File: src/rtl/or_chk_sat_counter.sv
// Saturating up-counter with a synchronous clear that takes priority over increment.
module or_chk_sat_counter #(
  parameter int unsigned W = 16
) (
  input  logic         clk,
  input  logic         rst,
  input  logic         inc_i,
  input  logic         clr_i,
  output logic [W-1:0] cnt_o
);
  logic [W-1:0] cnt_q, cnt_d;

  always_comb begin
    cnt_d = cnt_q;
    if (clr_i)                     cnt_d = '0;
    else if (inc_i && cnt_q != '1) cnt_d = cnt_q + 1'b1;
  end

  always_ff @(posedge clk or posedge rst) begin
    if (rst) cnt_q <= '0;
    else     cnt_q <= cnt_d;
  end

  assign cnt_o = cnt_q;
endmodule

File: config.mk
export PLATFORM = asap7
export DESIGN_NAME = or_chk_sat_counter
export DESIGN_NICKNAME = d
export VERILOG_FILES = /design/src/rtl/or_chk_sat_counter.sv
export SDC_FILE = /design/constraint.sdc
export NUM_CORES = 1
export LEC_CHECK = 0
export ABC_CLOCK_PERIOD_IN_PS = 180
export BUFFER_PORTS_ARGS = -buffer_cell BUFx2_ASAP7_75t_R
export CORE_MARGIN = 2
export CORE_UTILIZATION = 47
export CORNER = BC
export CTS_CLUSTER_DIAMETER = 15
export DETAILED_ROUTE_END_ITERATION = 8
export MAX_ROUTING_LAYER = M5
export PLACE_DENSITY = 0.85
export SYNTH_ARGS = -nofsm -noshare
export SYNTH_HDL_FRONTEND = slang
export SYNTH_SLANG_ARGS = --single-unit
File: constraint.sdc
# times in ps, capacitances in fF
create_clock -name clk -period 180 [get_ports clk]
set_input_delay 9 -clock clk [delete_from_list [all_inputs] [get_ports clk]]
set_output_delay 9 -clock clk [all_outputs]
set_load 1 [all_outputs]
## Word-level counts from Yosys, hierarchy flattened

Index checks and enable logic that the tools add are counted.

| cells by class | value |
|---|---|
| eq/ne operators | 1 |
| muxes and demuxes | 2 |
| reduce and logical (&&, ||, !) cells | 2 |
| add/sub/neg operators | 1 |

Operators by type and width:

| cell | number |
|---|---|
| 16-bit 2-to-1 mux | 2 |
| 16-bit by 1-bit adder with 16-bit output (second input constant) | 1 |
| 16-bit != test (second input constant) | 1 |
| 2-bit nonzero test | 1 |
| 1-bit logical AND | 1 |

| word-level totals | value |
|---|---|
| logic and storage cells | 7 |
| input bits | 4 |
| register bits | 16 |
| output and inout bits | 16 |

## Longest topological paths before layout

Gate-level depths: netlist of run 1.

| logic depth | value |
|---|---|
| word-level depth | 4 |
| gate-level depth with buffers | 6 |
| depth with buffers taken out | 5 |

## Worst setup path before layout of run 1

Ideal clock, no wire load.

| path | value |
|---|---|
| kind | register -> register |
| from | register cnt_q[1], in the netlist cnt_o[1] |
| to | register cnt_q[8], in the netlist cnt_o[8] |
| arrival | 173.2 ps |
| cell stages (with the launch flop) | 7 |
| period minus slack after synthesis | 187.9 ps |
| buffers on the path | 1 |
| slack | -7.9 ps |
| cells stage by stage | DFFASRHQNx1 OR5x1 NOR3x1 AO21x1 BUFx6f XNOR2x1 AND2x2 |

| between the ends | value |
|---|---|
| cells in the longest elaborated chain, start to end | 3 |

Ends and longest elaborated chain:

| element | line | source |
|---|---|---|
| start: declaration | 11 | `logic [W-1:0] cnt_q, cnt_d;` |
| start signal: assignment | 21 | `else cnt_q <= cnt_d;` |
| 16-bit by 1-bit adder with 16-bit output or 16-bit != test (tied branches) | 16 | `else if (inc_i && cnt_q != '1) cnt_d = cnt_q + 1'b1;` |
| 16-bit 2-to-1 mux or 1-bit logical AND (tied branches) | 16 |  |
| 16-bit 2-to-1 mux or 2-bit nonzero test (tied branches) | -- |  |

Parallel ways exist; a longest one is shown, timed or not. The select of a mux whose other input is x is not followed.
A chain may end at the register's enable or synchronous reset.

## Final worst setup path of run 1

| path | value |
|---|---|
| from | register cnt_q[6], in the netlist cnt_o[6] |
| to | register cnt_q[1], in the netlist cnt_o[1] |

| between the ends | value |
|---|---|
| cells in the longest elaborated chain, start to end | 3 |

Ends and longest elaborated chain:

| element | line |
|---|---|
| 16-bit != test | 16 |
| 1-bit logical AND | 16 |
| 2-bit nonzero test (no line) | -- |

Every way passes these cells.

==> results of run 1 <==
## cells in the final DEF (no fill, tap or decap)
cell type    Yosys  layout
AND2x2           3       3
AND3x1           5       5
AND4x1           1       1
AO21x1           7       4
AO21x2           0       3
AOI211x1         1       1
AOI21x1          1       1
BUFx2            1      25
BUFx3            0      20
BUFx8            0       1
DFFASRHQNx1     16      16
INVx1           20      20
NAND2x1          2       2
NOR2x1           1       1
NOR3x1           1       1
OA211x2          6       6
OA21x2           2       2
OAI21x1          6       6
OR2x2            4       4
OR3x1            7       7
OR3x2            1       1
OR4x1            2       2
OR5x1            1       1
TIEHIx1          1      16
XNOR2x1          1       1
XNOR2x2          2       2
## cell families (layout without fill, tap and decap cells)
kind of cell              count (synthesis)  in the layout
DFF                                      16             16
AOI/OAI and AO/OA                        23             23
and+or+nand+nor                          28             28
buffers and inverters                    22             66
xor gates and xnor gates                  3              3
other                                     1             16
## power groups by stage
stage / Clock, uW / Combinational [uW] / Sequential (uW)
6_report: 91.3 / 23.6 / 76.6
5_1_grt: 95.7 / 24.9 / 76.6
4_1_cts: 91.7 / 23.4 / 76.6
3_5_place_dp: 0 / 21.9 / 79.1
3_3_place_gp: 0 / 21.8 / 79.0
2_1_floorplan: 0 / 14.2 / 79.8
## final timing paths
kind / startpoint / slack [ps] / end
worst max-delay path: cnt_o[6] / -6 / cnt_o[1]
worst min-delay path: inc_i / 2 / cnt_o[12]
worst max register to register: cnt_o[6] / -6 / cnt_o[1]
worst min register to register: cnt_o[0] / 51 / cnt_o[0]
max in group asynchronous: rst / 156 / cnt_o[2]
min in group asynchronous: rst / 6 / cnt_o[8]
## what timing repair did
| item | 4_1_cts | 5_1_grt |
|---|---|---|
| setup endpoints to repair | 11 | 11 |
| resized for setup | 2 | 0 |
| setup buffers | 1 | 1 |
| hold endpoints to repair | 18 | 0 |
| hold buffers | 3 | 0 |
| pin swaps | 3 | 9 |
| gates cloned | 0 | 0 |
## stage by stage
| stage | instances | total power [uW] | instance area, um2 | utilization, % | setup slack, ps |
|---|---|---|---|---|---|
| global placement | 179 | 101 | 17.3 | 69.3 | -2.98 |
| global route | 188 | 197 | 18.1 | 72.6 | -9.25 |
| detailed placement | 179 | 101 | 17.3 | 69.3 | -5.77 |
| finish | 188 | 191 | 18.1 | 72.6 | -6.48 |
| CTS | 187 | 192 | 18.0 | 72.2 | -5.79 |
| floorplan | 108 | 94.0 | 13.5 | - | -7.28 |
## per-layer routing
metal  GRT usage, %  share of wire (%)  vias up
M7                -                  0        -
M6                -                  0        0
M5             1.61                3.7        0
M4             1.97                9.9       11
M3             7.95                 49       45
M2             7.89                 36      582
M1                -                  -      409
## worst register-to-register path, stage delays in order (launching register included)
cell	delay [ps]
DFFASRHQNx1	44
OR5x1	42
OR3x1	26
OA211x2	27
XNOR2x2	22
AND2x2	14
## cell type report
cell class / instances / area (um2) / area share, %
Multi-Input combinational cell: 54 / 5.66 / 31.3
Tap cell: 36 / 1.05 / 5.80
Timing Repair Buffer: 42 / 3.35 / 18.5
Sequential cell: 16 / 6.07 / 33.5
Inverter: 20 / 0.875 / 4.83
Clock buffer: 4 / 0.394 / 2.18
Tie cell: 16 / 0.700 / 3.87
==> metrics, run 1 <==
Lkg Pwr 0.0104 uW; Chip Height just over 9 um; Final period util 104%; Post-synth ARST share 100%; Data arrival, critical path slightly above 200 ps; final wirelength about 270 um; Hold Crit Class in -> reg; Slew @ Worst Pin 95.6 ps; row count 18; pin count of the biggest net entering global routing 17; area of the core between 20 and 25 um2; vias in the first global route 965; Final ANT Viol Nets 0; sequential cell area fraction in the yosys report 47.3%; largest family of logic cells by synthesized area simple AND/OR/NAND/NOR gates; Simple-Gate Fraction of Synth Area roughly a fifth; synth warn 1; first-pass GRT wire length around 440 um; CTS clock-pin slew for the worst setup and hold paths between 20 and 25 ps; WP buf/inv 0; most frequent cell after synthesis INVx1; total track usage roughly 5.2%; sequential share of power between 40% and 50%; CTS sink cnt 16; setup TNS -17.0 ps; DRT Pass-1 Iters 2; Final nets around 160; filler cell count ~140; Switching Share between 30% and 40%; DRT M2 WL just under 100 um; XOR/XNOR Fraction of Synth Area 3.87%; Cell Int Power ~130 uW; critical path's top delay family simple AND/OR/NAND/NOR gates; Yosys top cell by area DFFASRHQNx1; DP Wirelength 217 um; RSZ-0062 raised after global routing true; DR vias 1047; worst skew pair latency roughly 33 ps; FMAX ~5400 MHz; Num CTS Buffers 3; layout cell share with drive strength beyond 1 between 40% and 50%; synthesized flop and latch total 16; outcome finished, violations left; Synth top area share a little under half; vias per std cell 5.57; cells on worst reg2reg path 5; ranking of synthesized cells by area DFFASRHQNx1 (47%), INVx1 (6.8%), OA211x2 (5.5%); Hold Slack 2.45 ps; Initial Utilization slightly above 50%; drt wl/cell 1.45 um; DRC 0; Syn Inst Count 93; Placer Congestion between 0.5 and 0.6; hold depth 3; Critical Setup Path Class reg -> reg; Clock Tree Root BUFx2; M4 wire length about 27 um; slowest CP cell DFFASRHQNx1; failing checks negative setup slack; First DRT Iteration DRCs 1; Final Hold Fails 0; most frequent cells after synthesis INVx1 (20), DFFASRHQNx1 (16), AO21x1 (7), OR3x1 (7); total die area 85.0 um2; proportion of power drawn by the clock network 47.7%; power share of the combinational group approximately 12%; ys flop type DFFASRHQNx1; synthesized area per cell approximately 0.14 um2; wire length on M3 between 100 and 150 um; crit end category flip-flop; WP data required about 200 ps; Max Cap Violations 0; ANT cells 0; final worst setup slack -6.48 ps; max reg flops 16; maximum resistive drop on vdd approximately 5.0 mV; WP depth 5; count of final setup violators 5; Top Ports 20; Area Growth Syn to Fin 41.2%; Synth Cell Area between 10 and 15 um2; complex-gate fraction of the synthesized area 19.6%; P_sw just under 60 uW; width of the die about 9 um; adder and majority gate portion of the synthesized area 0%; CTS H-Tree Depth 1; Tmin final ~190 ps; Buffers on Ports 19; slowest stage delay, CP between 40 and 50 ps; clk_skew around 2.5 ps; Max-slew headroom 70.1%; Slew Viols, Final 0; Power Density roughly 11000 nW/um2; maximum root-to-sink buffer count 2; GR Overflow Total 0; TritonCTS clock tree done; Cell Chain, Critical Path OR5x1 > OR3x1 > OA211x2 > XNOR2x2 > AND2x2; Worst setup SP type flip-flop; post-synthesis cell type count 24; crit path max fanout 3
No activity file was read; power rests on OpenSTA's default activity.
==> run 2: changes to the inputs <==
CORE_ASPECT_RATIO = 0.7   (was unset)
SLEW_MARGIN = 20   (was unset)
==> metrics, run 2 (synthesis gave the netlist of run 1 again) <==
outcome finished, violations left; failing checks negative setup slack; HP Start inc_i; Data arrival, critical path 217 ps (+11 ps); hold depth 3 (unchanged); GR Overflow Total 0 (unchanged); proportion of power drawn by the clock network 46.8% (-0.9 points); FMAX 5290 MHz (-1.3%); crit path max fanout 3 (unchanged); First DRT Iteration DRCs 22 (+21); Num CTS Buffers 3 (unchanged); Placer Congestion 0.552 (-3.2%); Switching Share 29.7% (-0.96 points); vias in the first global route 976 (+1.1%); total die area 85.7 um2 (+0.80%); Slew Viols, Final 0 (unchanged); r2r startpoint cnt_o[2]; Finished Cell Area 17.9 um2 (-0.97%); count of final setup violators 9 (+4); Worst setup SP type flip-flop; Initial Utilization 51.4% (unchanged); WHS Endpoint cnt_o[12]; area of the core 24.9 um2 (unchanged); RSZ-0062 raised after global routing true; DP Wirelength 218 um (+0.37%); total design power 190 uW (-0.97%); ANT cells 0 (unchanged); Buffers on Ports 19 (unchanged); DP Worst Slack -8.52 ps (-2.75 ps); total track usage 5.21% (+0.022 points); pin count of the biggest net entering global routing 17 (unchanged); first-pass GRT wire length 431 um (-2.3%); Tmin final 189 ps (+2.54 ps); area post-placement 17.1 um2 (-1.0%); clk_skew 2.18 ps (-0.332 ps); Max-slew headroom 69.7% (-0.41 points); Lkg Pwr 0.0104 uW (+0.28%); drt wl/cell 1.46 um (+0.64%); row count 15 (-3); TritonCTS clock tree done; worst reg2reg path endpoint cnt_o[13]; layout cell share with drive strength beyond 1 44.1% (unchanged); Chip Height 8.37 um (-9.2%); Cell Int Power 133 uW (+0.39%); final worst setup slack -9.02 ps (-2.54 ps); Final ANT Viol Nets 0 (unchanged); vias per std cell 5.72 (+2.7%); Area Growth Syn to Fin 39.8%; Max Cap Violations 0 (unchanged); Final period util 105% (+1.4 points); power share of the combinational group 12.7% (+0.4 points); DR vias 1041 (-0.57%); Final nets 157 (unchanged); Power Density 10600 nW/um2 (about the same); dpl cells 173 (-3.4%); Hold Crit Class in -> reg; CTS clock-pin slew for the worst setup and hold paths 20 ps (about the same); maximum resistive drop on vdd 2.51 mV (-49%); WP data required 208 ps (+8 ps); Clock Tree Root BUFx2; CTS H-Tree Depth 1 (unchanged); commonest non-fill, non-tap cell in the layout BUFx2; Top Ports 20 (unchanged); worst skew pair latency 32 ps (about the same); DRT Pass-1 Iters 4 (+2); most frequent cells in the layout BUFx2 (25), INVx1 (20), BUFx3 (20); maximum root-to-sink buffer count 2 (unchanged); R2R Setup Slk -9 ps (-3 ps); crit end category flip-flop; DRC 0 (unchanged); post-route insts no fill 182 (-3.2%); CTS sink cnt 16 (unchanged); P_sw 56.3 uW (-4.1%); utilization after layout 71.9% (-0.70 points); Slew @ Worst Pin 96.9 ps (+1.32 ps); final wirelength 265 um (-2.6%); max reg flops 16 (unchanged); Critical Setup Path Class reg -> reg; width of the die 10.2 um (+11%); cells on worst reg2reg path 5 (unchanged); sequential share of power 40.4% (+0.4 points); Final Hold Fails 0 (unchanged)
==> run 2: what timing repair did <==
| action | CTS | global route |
|---|---|---|
| setup endpoints to repair | 11 | 12 |
| hold buffers | 3 | 0 |
| hold endpoints to repair | 18 | 0 |
| resized for setup | 2 | 0 |
| pin swaps | 6 | 4 |
| setup buffers | 0 | 2 |
==> run 2: area by class of cell <==
cell class              instances  area [um2]
fillers                       129        7.01
repair buffers                 42        3.35
clock buffers                   4       0.394
inverters                      20       0.875
tie cells                      16       0.700
multi-input cells              54        5.66
well taps                      30       0.875
flip-flops and latches         16        6.07
==> run 2: critical path: stages (launching register included) <==
cell and delay (ps):
DFFASRHQNx1 44, OR5x1 43, OR3x1 26, OR3x1 27
AO21x1 21, OA211x2 23
==> run 2: power by group through the flow <==
| stage | registers [uW] | clock network, uW | logic (uW) |
|---|---|---|---|
| global route | 76.6 | 93.0 | 25.8 |
| detailed placement | 79.0 | 0 | 22.0 |
| floorplan | 79.8 | 0 | 14.2 |
| global placement | 79.0 | 0 | 21.9 |
| CTS | 76.6 | 89.6 | 23.5 |
| finish | 76.6 | 88.8 | 24.2 |
==> run 2: worst max path at each step <==
stage	startpoint	end	slack, ps	cells after the start
6_report	cnt_o[2]	cnt_o[13]	-9	5
3_3_place_gp	cnt_o[2]	cnt_o[9]	-5	5
3_5_place_dp	cnt_o[2]	cnt_o[10]	-9	5
2_1_floorplan	cnt_o[6]	cnt_o[1]	-7	5
5_1_grt	cnt_o[6]	cnt_o[13]	-11	5
4_1_cts	cnt_o[1]	cnt_o[13]	-8	5
==> run 2: per-layer routing <==
layer  up-vias  track usage [%]  wire [um]
M5           0             1.35         12
M6           0                -          0
M1         408                -          -
M3          77             7.11        116
M4          11             2.48         35
M2         545             8.73        101
M7           -                -          0
==> run 2: per-stage QoR <==
step           hold slack (ps)  TNS, ps
3_5_place_dp              19.4    -48.0
3_3_place_gp              19.2    -28.0
2_1_floorplan             4.15    -41.8
6_report                  3.71    -34.0
4_1_cts                   2.76    -29.9
5_1_grt                   3.68    -62.6
==> run 3: changes to the inputs <==
ABC_CLOCK_PERIOD_IN_PS = 230   (was 180)
PLACE_DENSITY = 0.82   (was 0.85)
clock period = 230 ps   (was 180 ps; I/O delays follow)
==> metrics, run 3 (synthesis gave the netlist of run 1 again) <==
WP data required 250 ps (+42 ps); TritonCTS clock tree done; CTS sink cnt 16 (unchanged); maximum root-to-sink buffer count 2 (unchanged); setup TNS 0 ps (+34.0 ps); outcome completed; Slew Viols, Final 0 (unchanged); final wirelength 257 um (-3.0%); max reg flops 16 (unchanged); number of instances resized during post-cts repair 0 (-2); vias in the first global route 826 (-15%); utilization after layout 64.3% (-7.5 points); HP Start inc_i; drt wl/cell 1.59 um (+9.0%); Critical Path Source cnt_o[0]; Placer Congestion 0.550 (-0.43%); Clock Tree Root BUFx2; CTS H-Tree Depth 1 (unchanged); CTS clock-pin slew for the worst setup and hold paths 20 ps (about the same); FMAX 4880 MHz (-7.7%); crit end category flip-flop; RSZ-0062 raised after global routing false; filler cell count 131 (+1.6%); first-pass GRT wire length 404 um (-6.3%); area of the core 24.9 um2 (unchanged); Post-CTS Setup Bufs 0 (unchanged); Top Ports 20 (unchanged); DR vias 947 (-9.0%); Power Density 7850 nW/um2 (-26%); Final nets 138 (-12%); Slew @ Worst Pin 98.6 ps (+1.71 ps); maximum resistive drop on vdd 1.84 mV (-27%); DRT Pass-1 Iters 4 (unchanged); Hold Crit Class in -> reg; Final ANT Viol Nets 0 (unchanged); Worst setup SP type flip-flop; Critical Setup Path Class reg -> reg; wire length on M3 109 um (-6.0%); ANT cells 0 (unchanged); Data arrival, critical path 225 ps (+8 ps); M4 wire length 35 um (unchanged); Num CTS Buffers 3 (unchanged); DRC 0 (unchanged); vias per std cell 5.85 (+2.2%); Area Growth Syn to Fin 25.1%; Tmin final 205 ps (+15.8 ps); Chip Height 8.37 um (unchanged); total die area 85.7 um2 (unchanged); total track usage 4.93% (-0.27 points); most frequent cells in the layout BUFx2 (25), INVx1 (20), DFFASRHQNx1 (16), TIEHIx1 (16); width of the die 10.2 um (unchanged); Max-slew headroom 69.2% (-0.54 points); DP Wirelength 203 um (-6.7%); Buffers on Ports 19 (unchanged); layout cell share with drive strength beyond 1 33.3% (-11 points); count of final setup violators 0 (-9); Final period util 89.1% (-16 points); Max Cap Violations 0 (unchanged); GR Overflow Total 0 (unchanged); r2r startpoint cnt_o[0]; crit path max fanout 8 (+5); clk_skew 3.05 ps (+0.868 ps); Final Hold Fails 0 (unchanged); commonest non-fill, non-tap cell in the layout BUFx2; worst skew pair latency 32 ps (about the same); Initial Utilization 51.4% (unchanged); DRT M2 WL 106 um (+5.0%); First DRT Iteration DRCs 9 (-59%); row count 15 (unchanged); Lkg Pwr 0.00738 uW (-29%); pin count of the biggest net entering global routing 17 (unchanged)
==> run 3: changes by cell type in the layout (fill, tap and decap cells not counted) <==
cell,delta
AO21x1,+3
AO21x2,-3
BUFx3,-19
BUFx8,-1
==> run 3: layout make-up <==
cell class	count	area, um2	share of cell area [%]
inverter	20	0.875	5.45
timing repair buffer	23	1.69	10.5
multi-input combinational	54	5.61	35.0
tap	30	0.875	5.45
sequential	16	6.07	37.8
tie	16	0.700	4.36
clock buffer	3	0.219	1.36
==> run 3: worst paths after layout <==
path	to	slack, ps	cells past startpoint
max	cnt_o[8]	25	5
min	cnt_o[12]	5	3
max reg2reg	cnt_o[8]	25	5
min reg2reg	cnt_o[0]	45	1
max in group asynchronous	cnt_o[4]	201	3
min in group asynchronous	cnt_o[5]	11	3
==> run 3: stage by stage <==
step | std cells | power [uW] | area [um2] | hold slack [ps] | setup WS [ps]
4_1_cts | 162 | 126 | 16.0 | 5.32 | 26.0
3_5_place_dp | 156 | 77.4 | 15.6 | 21.9 | 27.9
3_3_place_gp | 156 | 77.4 | 15.6 | 21.2 | 31.4
5_1_grt | 162 | 131 | 16.0 | 4.57 | 20.3
6_report | 162 | 126 | 16.0 | 5.12 | 25.2
2_1_floorplan | 108 | 73.5 | 13.5 | 6.08 | 42.1
==> run 3: what timing repair did <==
action                                 CTS  global route
hold buffers                             3             0
endpoints found under the hold margin    3             0
setup endpoints to repair                0             0
==> run 3: power breakdown <==
| part | internal, uW | leakage [uW] | total, uW | switching [uW] |
|---|---|---|---|---|
| clock network | 17.8 | 0.000130 | 49.1 | 31.3 |
| registers | 59.3 | 0.00160 | 60.7 | 1.41 |
| logic | 6.04 | 0.00565 | 16.1 | 10.0 |
| total | 83.2 | 0.00738 | 126 | 42.8 |
==> run 3: worst max-delay path: stages, from the launching register on <==
cell and delay (ps):
DFFASRHQNx1 53, OR5x1 43, NOR3x1 22, AO21x1 38, XNOR2x1 21, AND2x2 17
==> run 3: routing by layer <==
layer  share of wire (%)  track usage [%]
M7                     0                -
M3                    42             6.36
M6                     0                -
M5                   2.3            0.700
M2                    41             8.69
M4                    14             2.91
